$ cat src/rtl/alu_spi_pkg.sv
// Shared definitions for the SPI ALU master.
// Covers opcodes, frame lengths, FSM states and the request frame packer.
package alu_spi_pkg;

  typedef enum logic [2:0] {
    OP_ADD  = 3'b000,
    OP_SUB  = 3'b001,
    OP_AND  = 3'b010,
    OP_OR   = 3'b011,
    OP_SHL  = 3'b100,
    OP_SHR  = 3'b101,
    OP_XOR  = 3'b110,
    OP_PASS = 3'b111
  } alu_op_e;

  localparam int TX_BITS = 67;
  localparam int RX_BITS = 32;

  typedef enum logic [2:0] {
    ST_IDLE = 3'd0,
    ST_TX   = 3'd1,
    ST_GAP  = 3'd2,
    ST_RX   = 3'd3,
    ST_DONE = 3'd4
  } state_e;

  // Request frame goes out opcode first, then opa, then opb, all MSB-first.
  function automatic logic [TX_BITS-1:0] pack_frame(input logic [2:0]  op,
                                                    input logic [31:0] a,
                                                    input logic [31:0] b);
    return {op, a, b};
  endfunction

endpackage

$ cat src/rtl/spi_sclk_gen.sv
// SPI mode-0 clock generator.
// sclk toggles every CLK_DIV enabled cycles; rise/fall strobes mark the cycle before each edge.
module spi_sclk_gen #(
  parameter int CLK_DIV = 4
) (
  input  logic clock,
  input  logic reset,
  input  logic i_en,
  output logic o_rise,
  output logic o_fall,
  output logic o_sclk
);

  localparam int DIV_W = (CLK_DIV > 1) ? $clog2(CLK_DIV) : 1;
  localparam logic [DIV_W-1:0] DIV_LAST = DIV_W'(CLK_DIV - 1);

  logic [DIV_W-1:0] r_div;
  logic             r_sclk;
  logic             w_tick;

  assign w_tick = i_en && (r_div == DIV_LAST);
  assign o_rise = w_tick && !r_sclk;
  assign o_fall = w_tick && r_sclk;
  assign o_sclk = r_sclk;

  // Dropping the enable parks sclk low and restarts the divider for the next frame.
  always_ff @(posedge clock or negedge reset) begin
    if (!reset) begin
      r_div  <= '0;
      r_sclk <= 1'b0;
    end else if (!i_en) begin
      r_div  <= '0;
      r_sclk <= 1'b0;
    end else if (w_tick) begin
      r_div  <= '0;
      r_sclk <= !r_sclk;
    end else begin
      r_div  <= r_div + 1'b1;
    end
  end

endmodule

$ cat src/rtl/spi_alu_master.sv
// SPI master that ships an ALU request (opcode, opa, opb) to a slave,
// waits a fixed gap with nss high, then clocks back a 32-bit result.
module spi_alu_master import alu_spi_pkg::*; #(
  parameter int CLK_DIV    = 4,
  parameter int GAP_CYCLES = 8
) (
  input  logic        clock,
  input  logic        reset,
  input  logic        req_valid,
  output logic        req_ready,
  input  logic [2:0]  req_opcode,
  input  logic [31:0] req_opa,
  input  logic [31:0] req_opb,
  output logic        rsp_valid,
  input  logic        rsp_ready,
  output logic [31:0] rsp_data,
  output logic        nss,
  output logic        sclk,
  output logic        mosi,
  input  logic        miso,
  output logic        busy,
  output state_e      o_state
);

  // Handshakes: a request transfers on a cycle where req_valid and req_ready
  // are both high; a response transfers where rsp_valid and rsp_ready are both high.

  localparam logic [15:0] GAP_LAST = 16'(GAP_CYCLES - 1);

  state_e              r_state;
  state_e              w_next;
  logic [TX_BITS-1:0]  r_shift;
  logic [6:0]          r_bit_cnt;
  logic [15:0]         r_gap_cnt;
  logic [RX_BITS-1:0]  r_result;
  logic [31:0]         r_rsp_data;
  logic                r_rsp_valid;
  logic                r_req_ready;
  logic                w_accept;
  logic                w_last_bit;
  logic                w_sclk_en;
  logic                w_rise;
  logic                w_fall;
  logic                w_sclk;

  assign w_accept   = req_valid && r_req_ready;
  assign w_last_bit = (r_bit_cnt == 7'd1);
  assign w_sclk_en  = (r_state == ST_TX) || (r_state == ST_RX);

  spi_sclk_gen #(.CLK_DIV(CLK_DIV)) u_sclk_gen (
    .clock  (clock),
    .reset  (reset),
    .i_en   (w_sclk_en),
    .o_rise (w_rise),
    .o_fall (w_fall),
    .o_sclk (w_sclk)
  );

  assign nss       = !w_sclk_en;
  assign sclk      = w_sclk;
  assign mosi      = (r_state == ST_TX) ? r_shift[TX_BITS-1] : 1'b0;
  assign busy      = (r_state != ST_IDLE);
  assign req_ready = r_req_ready;
  assign rsp_valid = r_rsp_valid;
  assign rsp_data  = r_rsp_data;
  assign o_state   = r_state;

  always_comb begin
    w_next = r_state;
    case (r_state)
      ST_IDLE: if (w_accept) w_next = ST_TX;
      ST_TX:   if (w_fall && w_last_bit) w_next = ST_GAP;
      ST_GAP:  if (r_gap_cnt == GAP_LAST) w_next = ST_RX;
      ST_RX:   if (w_fall && w_last_bit) w_next = ST_DONE;
      ST_DONE: if (rsp_ready) w_next = ST_IDLE;
      default: w_next = ST_IDLE;
    endcase
  end

  // req_ready is registered so it stays low through reset and rises one edge after release.
  always_ff @(posedge clock or negedge reset) begin
    if (!reset) begin
      r_state     <= ST_IDLE;
      r_req_ready <= 1'b0;
      r_shift     <= '0;
      r_bit_cnt   <= '0;
      r_gap_cnt   <= '0;
      r_result    <= '0;
      r_rsp_data  <= '0;
      r_rsp_valid <= 1'b0;
    end else begin
      r_state     <= w_next;
      r_req_ready <= (w_next == ST_IDLE);
      case (r_state)
        ST_IDLE: begin
          if (w_accept) begin
            r_shift   <= pack_frame(req_opcode, req_opa, req_opb);
            r_bit_cnt <= 7'(TX_BITS);
            r_result  <= '0;
          end
        end
        ST_TX: begin
          if (w_fall) begin
            r_shift   <= {r_shift[TX_BITS-2:0], 1'b0};
            r_bit_cnt <= r_bit_cnt - 7'd1;
          end
        end
        ST_GAP: begin
          if (w_next == ST_RX) begin
            r_gap_cnt <= '0;
            r_bit_cnt <= 7'(RX_BITS);
          end else begin
            r_gap_cnt <= r_gap_cnt + 16'd1;
          end
        end
        ST_RX: begin
          if (w_rise) r_result <= {r_result[RX_BITS-2:0], miso};
          if (w_fall) begin
            r_bit_cnt <= r_bit_cnt - 7'd1;
            if (w_last_bit) begin
              r_rsp_data  <= r_result;
              r_rsp_valid <= 1'b1;
            end
          end
        end
        ST_DONE: begin
          if (rsp_ready) r_rsp_valid <= 1'b0;
        end
        default: ;
      endcase
    end
  end

endmodule

$ cat config.mk
export PLATFORM = asap7
export DESIGN_NAME = spi_alu_master
export DESIGN_NICKNAME = d
export VERILOG_FILES = /design/src/rtl/alu_spi_pkg.sv /design/src/rtl/spi_sclk_gen.sv /design/src/rtl/spi_alu_master.sv
export SDC_FILE = /design/constraint.sdc
export NUM_CORES = 1
export LEC_CHECK = 0
export BUFFER_PORTS_ARGS = -buffer_cell BUFx2_ASAP7_75t_R
export CORE_MARGIN = 1
export CORE_UTILIZATION = 65
export CORNER = BC
export CTS_BUF_LIST = BUFx8_ASAP7_75t_R
export DETAILED_ROUTE_END_ITERATION = 10
export PLACE_DENSITY_LB_ADDON = 0.05
export SYNTH_ARGS = -nofsm -noshare
export SYNTH_HDL_FRONTEND = slang
export SYNTH_SLANG_ARGS = --single-unit
$ cat constraint.sdc
# times in ps, capacitances in fF
create_clock -name clock -period 660 [get_ports clock]
set_clock_uncertainty 20 [all_clocks]
set_input_delay 165 -clock clock [delete_from_list [all_inputs] [get_ports clock]]
set_output_delay 165 -clock clock [all_outputs]
set_load 3 [all_outputs]
==> impl_results.md, run 1 <==
* Largest area contributor in the netlist: DFFASRHQNx1
* Status: finished clean
* Total iterations of the first detailed-routing run at 4
* Count leader, synth: DFFASRHQNx1
* Clock-pin slew on the worst setup and hold paths at 13 ps
* Achievable clock frequency at 2120 MHz
* Insertion delay of the later-clocked pin in the worst-skew pair at 48 ps
* Fraction of power consumed by combinational cells at 0.270
* Least setup slack across all paths after layout at 189 ps
* # hold bufs at CTS at 0
* Cell Pwr Density at 8590 nW/µm²
* Share of the synthesized area in the top cell type at 0.535
* First-pass GRT wire length at 3.38 mm
* Register-to-Register Setup Slack at 275 ps
* Launching point of the worst reg2reg path: o_state[1]
* Dominant combinational cell family by area after synthesis: compound AO/OA/AOI/OAI gates
* Simple logic cell fraction of the synthesized area at 0.157
* Largest cells by area after synthesis: DFFASRHQNx1 53%, NAND2x1 7.9%, AOI21x1 6.9%
* Depth of the CTS H-tree at 4
* Share of total power in sequential cells at 0.482
* Number of hold violations in the final report at 0
* Distinct cell type count of the synthesized netlist at 38
* End of the worst hold path: r_shift[39]
* Sort of element at the end of the critical path: output port
* Cell total after placement at 1,037
* CTS tree: done
* Relative slew slack at 0.235
* XOR/XNOR share of the synthesized area at 0.0225
* Maximum number of pins on one net before global-route repair at 84
* Count of instances resized after the clock tree is built at 0
* Area growth syn-to-layout at 16.9%
* Net count of the finished layout at 1,032
* Core area at 171 µm²
* Routed wire length per instance at 1.93 µm
* Full die area at 234 µm²
* Final worst path period need at 471 ps
* Final Slew Violations at 0
* Maximum count of clock buffers along a single path at 2
* Number of cells produced by synthesis at 713
* Starting DRC count in detailed routing at 316
* Final setup fails at 0
* Top cells by instance count after synthesis: 162 x DFFASRHQNx1, 104 x NAND2x1, 68 x AOI21x1, 68 x OA211x2, 51 x INVx1
* Slew at the pin with the worst max-slew slack at 245 ps
* Critical Path Fanout Max at 64
* Reg2reg end: r_shift[42]
* Post-Synthesis Cell Area at 115 µm²
* Number of stages on the worst hold path at 1
* Worst hold margin at 18.8 ps
* FP Rows at 48
* Sinks on Clock Net at 162
* P_sw at 0.416 mW
* Overall routing resource usage at 0.110
* Share of async-settable or async-resettable flops after synthesis at 1.00
* Number of inserted filler cells in the final layout at 878
* Total gr overflow at 0
* Hold WC Path Type: flop to flop
* Setup Slack @ Placement at 248 ps
* Routed vias/inst at 7.12
* Arrival time of the worst setup path at 286 ps
* Area taken by multi-input logic gates at 46.8 µm²
* Hold Path Origin: r_shift[39]
* Utilization of the core after routing at 0.783
* Root buffer selected by CTS: BUFx8
* Count of warnings emitted by yosys at 1
* Switch share at 0.361
* Wirelength, routed at 2.06 mm
* Die Height at 15.3 µm
* Pint at 0.737 mW
* Post-synthesis adder-cell area fraction at 0
* Number of global-route vias before repair at 7,070
* Portion of the clock cycle consumed by the worst path in the final layout at 0.714
* Via Count at 7,614
* Sequential-to-total area share from yosys stat at 0.535
* Average size of a mapped cell at 0.161 µm²
* Die width at 15.3 µm
* Commonest register cell after synthesis: DFFASRHQNx1
* Non-filler cells, final at 1,069
* Total of max-cap violations at 0
* Largest vdd supply drop at 2.61 mV
* Clock network fraction of total power at 0.248
* Unrepaired setup endpoints after global routing: false
* Buffers inserted during post-CTS setup optimization at 0
* Startpoint class of the critical path: flop
* Port buffer count at 112
* Static Leakage at 70.1 nW
* Compound-cell area share of the yosys netlist at 0.228
* WP data required at 475 ps
* Crit path kind: flop to output port
* Routability Congestion at 0.566
* Ratio of cells with drive above 1 in the final layout at 0.300
* HPWL reported at the end of detailed placement at 1.43 mm
* Total negative setup slack at 0 ps
* Reg2reg path depth at 5
* Post-route DRC violation count at 0
* Count of nets left with antenna violations after detail routing at 0
* Register bit total from synthesis at 162
* Total clock buffers created by CTS at 17
* Initial Utilization at 0.670
* # diodes at 0
* Number of top-level pins at 113
* Area of all sequential standard cells at 61.4 µm²
sequential cells by signal, indices dropped and copies added (netlist names):
name	flops
u_sclk_gen.o_sclk	1
r_bit_cnt	7
r_gap_cnt	16
rsp_data	32
o_state	3
r_result	32
req_ready	1
r_shift	67
rsp_valid	1
u_sclk_gen.r_div	2
how the worst max path moves through the flow:
stage | start | end | slack (ps) | cells after the start
after floorplan | o_state[1] | mosi | 297 | 6
after global placement | o_state[1] | mosi | 250 | 4
after detailed placement | o_state[1] | mosi | 248 | 4
after CTS | o_state[1] | mosi | 195 | 4
after global routing | o_state[1] | mosi | 185 | 4
final | o_state[1] | mosi | 189 | 4
worst max-delay path, stage by stage (launching register included):
cell and delay (ps):
DFFASRHQNx1 76, INVx2 31, OR3x4 63, NOR2x1 17
BUFx2 21
logic make-up (layout without fill, tap and decap cells):
logic type                after synthesis  after routing
and+or+nand+nor                       198            198
other                                   1            162
xor gates and xnor gates               16             16
buffers and inverters                 107            206
AOI/OAI and AO/OA                     229            229
DFF                                   162            162
layout by cell type (no fill, tap or decap), drive strengths merged:
cell type / instances
AND2: 5
AOI21: 68
NAND2: 105
OA31: 2
OAI21: 34
AND4: 5
XOR2: 12
NAND3: 2
OR4: 3
AO211: 1
AO32: 5
OA211: 68
TIEHI: 162
XNOR2: 4
AOI22: 1
OA22: 1
AND5: 2
NOR2: 10
OR3: 43
DFFASRHQN: 162
AO22: 1
AO21: 14
BUF: 140
OA21: 34
AND3: 13
OR5: 5
OR2: 5
INV: 66
power groups by stage:
stage          sequential [mW]  clock, mW  combinational (mW)
6_report                 0.555      0.286               0.312
5_1_grt                  0.561      0.298               0.326
4_1_cts                  0.555      0.288               0.309
3_5_place_dp             0.562          0               0.308
3_3_place_gp             0.558          0               0.298
2_1_floorplan            0.544          0               0.273
metal layers:
metal	vias to the layer above	wire (µm)	global-route usage
M1	2780	-	-
M2	4214	685	0.255
M3	538	1080	0.228
M4	82	222	0.0289
M5	0	68	0.0320
M6	0	0	0
M7	-	0	0
through the flow:
step / instance area [µm²] / total power, mW
3_3_place_gp: 129 / 0.857
4_1_cts: 134 / 1.15
5_1_grt: 134 / 1.19
6_report: 134 / 1.15
2_1_floorplan: 122 / 0.817
3_5_place_dp: 130 / 0.869
final cells by class:
class | count | area share
timing repair buffer | 120 | 0.0687
tie | 162 | 0.0528
tap | 96 | 0.0209
clock buffer | 20 | 0.0261
multi-input combinational | 443 | 0.349
clock inverter | 12 | 0.00738
inverter | 54 | 0.0179
sequential | 162 | 0.457
Power figures use the tool's default switching activity.
==> run 2, diff against run 1 <==
--- a/config.mk
+++ b/config.mk
@@ -7,7 +7,7 @@
 export LEC_CHECK = 0
 export BUFFER_PORTS_ARGS = -buffer_cell BUFx2_ASAP7_75t_R
 export CORE_MARGIN = 1
-export CORE_UTILIZATION = 65
+export CORE_UTILIZATION = 54
 export CORNER = BC
 export CTS_BUF_LIST = BUFx8_ASAP7_75t_R
 export DETAILED_ROUTE_END_ITERATION = 10
==> constraint.sdc (replaced) <==
# times in ps, capacitances in fF
create_clock -name clock -period 400 [get_ports clock]
set_clock_uncertainty 20 [all_clocks]
set_input_delay 100 -clock clock [delete_from_list [all_inputs] [get_ports clock]]
set_output_delay 100 -clock clock [all_outputs]
set_load 3 [all_outputs]
==> impl_results.md, run 2 (same netlist as run 1, synthesis figures left out) <==
* Cell Pwr Density at 14,000 nW/µm² (was 8590 nW/µm²)
* Top library cells by usage in the layout, fill and taps aside: 162 x DFFASRHQNx1, 162 x TIEHIx1, 111 x BUFx2 (unchanged)
* Starting DRC count in detailed routing at 245 (was 316)
* Relative slew slack at 0.482 (was 0.235)
* Arrival time of the worst setup path at 239 ps (was 286 ps)
* Least setup slack across all paths after layout at 41.0 ps (was 189 ps)
* Total of max-cap violations at 0 (unchanged)
* First-pass GRT wire length at 3.43 mm (was 3.38 mm)
* Register ranked first by flip-flop count: r_shift (unchanged)
* Slew at the pin with the worst max-slew slack at 166 ps (was 245 ps)
* Ratio of cells with drive above 1 in the final layout at 0.305 (was 0.300)
* Routed wire length per instance at 1.92 µm (was 1.93 µm)
* Total negative setup slack at 0 ps (unchanged)
* Total clock buffers created by CTS at 17 (unchanged)
* Routed vias/inst at 7.05 (was 7.12)
* Full die area at 275 µm² (was 234 µm²)
* Number of inserted filler cells in the final layout at 1,089 (was 878)
* Static Leakage at 70.9 nW (was 70.1 nW)
* Net count of the finished layout at 1,038 (was 1,032)
* Achievable clock frequency at 2790 MHz
* Insertion delay of the later-clocked pin in the worst-skew pair at 51 ps (was 48 ps)
* Kind of cell with the highest combined delay on the critical path: flip-flops (was simple AND/OR/NAND/NOR gates)
* Largest vdd supply drop at 4.28 mV (was 2.61 mV)
* Startpoint class of the critical path: flop (unchanged)
* Routability Congestion at 0.558 (was 0.566)
* FP Rows at 53 (was 48)
* Overall routing resource usage at 0.0922 (was 0.110)
* Status: finished clean (unchanged)
* Count of instances resized after the clock tree is built at 0 (unchanged)
* # hold bufs at CTS at 0 (unchanged)
* Total iterations of the first detailed-routing run at 4 (unchanged)
* Via Count at 7,647 (was 7,614)
* Buffers & Inverters on Critical Path at 2 (unchanged)
* Critical path origin: o_state[1] (unchanged)
* Flip-flop count of the largest register, all copies and words added at 67 (unchanged)
* Crit path kind: flop to output port (unchanged)
* Port buffer count at 112 (unchanged)
* Sinks on Clock Net at 162 (unchanged)
* Worst hold margin at 18.6 ps (was 18.8 ps)
* Die Height at 16.6 µm (was 15.3 µm)
* Crit path largest cell delay at 77 ps (was 76 ps)
* Sort of element at the end of the critical path: output port (unchanged)
* Number of hold violations in the final report at 0 (unchanged)
* Final worst path period need at 359 ps
* Number of global-route vias before repair at 7,035 (was 7,070)
* CP max-delay cell: DFFASRHQNx1 (unchanged)
* Root buffer selected by CTS: BUFx8 (unchanged)
* HPWL reported at the end of detailed placement at 1.45 mm (was 1.43 mm)
* Core area at 208 µm² (was 171 µm²)
* Clock-pin slew on the worst setup and hold paths at 14 ps (was 13 ps)
* Final Slew Violations at 0 (unchanged)
* Maximum number of pins on one net before global-route repair at 69 (was 84)
* Power, Total at 1.91 mW (was 1.15 mW)
* # diodes at 0 (unchanged)
* List of cells traversed by the critical path: INVx2, OR3x4, NOR2x1, BUFx2 (unchanged)
* Initial Utilization at 0.552 (was 0.670)
* Final setup fails at 0 (unchanged)
* Wirelength, routed at 2.08 mm (was 2.06 mm)
* Portion of the clock cycle consumed by the worst path in the final layout at 0.898
* Critical Path Fanout Max at 14 (was 64)
* Unrepaired setup endpoints after global routing: false (unchanged)
* Maximum count of clock buffers along a single path at 2 (unchanged)
* Depth of the CTS H-tree at 4 (unchanged)
* Launching point of the worst reg2reg path: o_state[2] (was o_state[1])
* Number of top-level pins at 113 (unchanged)
* Area growth syn-to-layout at 18.4% (was 16.9%)
* WP data required at 280 ps (was 475 ps)
* CTS tree: done (unchanged)
* Post-route DRC violation count at 0 (unchanged)
* Hold Path Origin: r_shift[25] (was r_shift[39])
* Utilization of the core after routing at 0.654 (was 0.783)
* Hold WC Path Type: flop to flop (unchanged)
* Buffers inserted during post-CTS setup optimization at 0 (unchanged)
* Setup Slack @ Placement at 93.0 ps (was 248 ps)
* Total gr overflow at 0 (unchanged)
* Count of nets left with antenna violations after detail routing at 0 (unchanged)
* Die width at 16.6 µm (was 15.3 µm)
==> run 2: layer usage <==
layer / track usage / vias to the layer above / wire length (µm)
M1: - / 2793 / -
M7: 0 / - / 0
M3: 0.177 / 475 / 1030
M6: 0 / 0 / 0
M4: 0.0253 / 67 / 195
M5: 0.0252 / 0 / 57
M2: 0.229 / 4312 / 792
==> run 2: worst paths after layout <==
kind	endpoint	slack (ps)	depth (start not counted)
min	r_shift[25]	19	1
max reg2reg	r_shift[53]	64	6
min reg2reg	r_shift[25]	19	1
min in group asynchronous	r_shift[30]	49	1
max in group asynchronous	r_shift[63]	219	2
max	mosi	41	4
==> run 2: report_power, final <==
part | internal (mW) | total, mW | switching, mW
Combinational | 0.222 | 0.512 | 0.290
Clock | 0.236 | 0.482 | 0.246
Sequential | 0.749 | 0.914 | 0.165
Total | 1.21 | 1.91 | 0.701
==> run 2: final cells by class <==
type | count | area [µm²] | area share
clock buffer | 19 | 3.32 | 0.0245
clock inverter | 13 | 1.82 | 0.0134
inverter | 54 | 2.41 | 0.0177
multi-input combinational | 443 | 46.8 | 0.345
sequential | 162 | 61.4 | 0.452
tap | 106 | 3.09 | 0.0227
tie | 162 | 7.09 | 0.0521
timing repair buffer | 126 | 9.96 | 0.0733
==> run 2: worst reg2reg max path, stage by stage (launching register included) <==
cell	delay (ps)
DFFASRHQNx1	82
AND2x4	39
AND4x2	23
AO21x1	19
BUFx3	25
OA211x2	100
AOI21x1	11
==> run 2: per-stage QoR <==
step | area (µm²) | instances
after global routing | 136 | 1085
after detailed placement | 131 | 1053
after floorplan | 122 | 874
after CTS | 136 | 1085
after global placement | 131 | 1052
final | 136 | 1085
==> run 3, diff against run 2 <==
--- a/config.mk
+++ b/config.mk
@@ -7,9 +7,8 @@
 export LEC_CHECK = 0
 export BUFFER_PORTS_ARGS = -buffer_cell BUFx2_ASAP7_75t_R
 export CORE_MARGIN = 1
-export CORE_UTILIZATION = 54
+export CORE_UTILIZATION = 53
 export CORNER = BC
-export CTS_BUF_LIST = BUFx8_ASAP7_75t_R
 export DETAILED_ROUTE_END_ITERATION = 10
 export PLACE_DENSITY_LB_ADDON = 0.05
 export SYNTH_ARGS = -nofsm -noshare
==> impl_results.md, run 3 (same netlist as run 1, synthesis figures left out) <==
* Root buffer selected by CTS: BUFx4 (was BUFx8)
* Via Count at 7,673 (was 7,647)
* Logic depth of the worst path, buffers included at 4 (unchanged)
* Routed wire length per instance at 1.92 µm (about the same)
* Initial Utilization at 0.536 (was 0.552)
* Die Height at 16.7 µm (was 16.6 µm)
* Portion of the clock cycle consumed by the worst path in the final layout at 0.896 (was 0.898)
* Maximum count of clock buffers along a single path at 2 (unchanged)
* Total negative setup slack at 0 ps (unchanged)
* Reg2reg path depth at 4 (was 6)
* Starting DRC count in detailed routing at 285 (was 245)
* Total clock buffers created by CTS at 17 (unchanged)
* Utilization of the core after routing at 0.644 (was 0.654)
* Final setup fails at 0 (unchanged)
* Insertion delay of the later-clocked pin in the worst-skew pair at 66 ps (was 51 ps)
* # hold bufs at CTS at 0 (unchanged)
* Unrepaired setup endpoints after global routing: false (unchanged)
* Net count of the finished layout at 1,036 (was 1,038)
* Flip-flop count of the largest register, all copies and words added at 67 (unchanged)
* CTS tree: done (unchanged)
* Core area at 214 µm² (was 208 µm²)
* Post-route DRC violation count at 0 (unchanged)
* HPWL reported at the end of detailed placement at 1.42 mm (was 1.45 mm)
* CP max-delay cell: DFFASRHQNx1 (unchanged)
* Cell Pwr Density at 14,500 nW/µm² (was 14,000 nW/µm²)
* Slew at the pin with the worst max-slew slack at 164 ps (was 166 ps)
* Achievable clock frequency at 2790 MHz (about the same)
* Largest vdd supply drop at 4.33 mV (was 4.28 mV)
* Area growth syn-to-layout at 20.2% (was 18.4%)
* Register ranked first by flip-flop count: r_shift (unchanged)
* Depth of the CTS H-tree at 4 (unchanged)
* Status: finished clean (unchanged)
* Hold Path Origin: r_shift[27] (was r_shift[25])
* Overall routing resource usage at 0.0928 (was 0.0922)
* Buffers inserted during post-CTS setup optimization at 0 (unchanged)
* Count of nets left with antenna violations after detail routing at 0 (unchanged)
* Ratio of cells with drive above 1 in the final layout at 0.304 (was 0.305)
* Number of inserted filler cells in the final layout at 1,132 (was 1,089)
* List of cells traversed by the critical path: INVx2, OR3x4, NOR2x1, BUFx2 (unchanged)
* Buffers & Inverters on Critical Path at 2 (unchanged)
* Routed vias/inst at 7.07 (was 7.05)
* First-pass GRT wire length at 3.46 mm (was 3.43 mm)
* Wirelength, routed at 2.09 mm (was 2.08 mm)
* Startpoint class of the critical path: flop (unchanged)
* Crit path kind: flop to output port (unchanged)
* Final worst path period need at 358 ps (was 359 ps)
* End of the worst hold path: r_shift[27] (was r_shift[25])
* Top library cells by usage in the layout, fill and taps aside: 162 x DFFASRHQNx1, 162 x TIEHIx1, 111 x BUFx2 (unchanged)
* # diodes at 0 (unchanged)
* Port buffer count at 112 (unchanged)
* Sinks on Clock Net at 162 (unchanged)
* Register-to-Register Setup Slack at 78 ps (was 64 ps)
* Clock-pin slew on the worst setup and hold paths at 15 ps (was 14 ps)
* Total gr overflow at 0 (unchanged)
* Hold WC Path Type: flop to flop (unchanged)
* Full die area at 279 µm² (was 275 µm²)
* Relative slew slack at 0.489 (was 0.482)
* Critical Path Fanout Max at 16 (was 14)
* Total iterations of the first detailed-routing run at 4 (unchanged)
* Maximum number of pins on one net before global-route repair at 86 (was 69)
* Launching point of the worst reg2reg path: o_state[2] (unchanged)
* Number of hold violations in the final report at 0 (unchanged)
* Count of instances resized after the clock tree is built at 0 (unchanged)
* FP Rows at 54 (was 53)
* Routability Congestion at 0.542 (was 0.558)
* Number of global-route vias before repair at 7,077 (was 7,035)
* Sort of element at the end of the critical path: output port (unchanged)
* Static Leakage at 71.6 nW (was 70.9 nW)
* Final Slew Violations at 0 (unchanged)
* Reg2reg end: rsp_data[21] (was r_shift[53])
* Die width at 16.7 µm (was 16.6 µm)
* Total of max-cap violations at 0 (unchanged)
* WP data required at 280 ps (about the same)
* Crit path largest cell delay at 84 ps (was 77 ps)
* Kind of cell with the highest combined delay on the critical path: flip-flops (unchanged)
* Arrival time of the worst setup path at 238 ps (was 239 ps)
* Number of stages on the worst hold path at 1 (unchanged)
* Number of top-level pins at 113 (unchanged)
[run 3: area by class of cell]
cell class,count,area (µm²),area share
repair buffers,124,9.75,0.0707
inverters,54,2.41,0.0174
clock inverters,15,3.95,0.0286
clock buffers,17,3.37,0.0244
multi-input cells,443,46.8,0.339
tie cells,162,7.09,0.0514
well taps,108,3.15,0.0228
flip-flops and latches,162,61.4,0.445
[run 3: power by group]
group	total (mW)	switching (mW)	internal, mW
registers	0.908	0.159	0.749
logic	0.519	0.296	0.223
clock network	0.568	0.293	0.275
[run 3: metrics by stage]
stage               cell area (µm²)  total power, mW  worst slack [ps]  hold WS [ps]  instances
floorplan                       122             1.35               102          17.2        874
global placement                130             1.42              99.9          18.2       1052
detailed placement              131             1.43              98.8          18.7       1053
CTS                             138             2.00              44.9          18.7       1085
global route                    138             2.06              34.3          19.6       1085
finish                          138             1.99              41.7          18.7       1085
[run 3: how the worst max path moves through the flow]
stage / startpoint / to
3_5_place_dp: o_state[2] / rsp_data[28]
4_1_cts: o_state[2] / mosi
5_1_grt: o_state[2] / mosi
2_1_floorplan: o_state[1] / mosi
3_3_place_gp: o_state[2] / r_shift[49]
6_report: o_state[2] / mosi
[run 3: layer usage]
layer,routed length (µm),up-vias,part of all wire,global-route usage
M4,177,74,0.085,0.0243
M2,833,4340,0.40,0.233
M1,-,2788,-,-
M3,1010,471,0.49,0.175
M5,63,0,0.030,0.0266
M6,0,0,0,0
M7,0,-,0,0
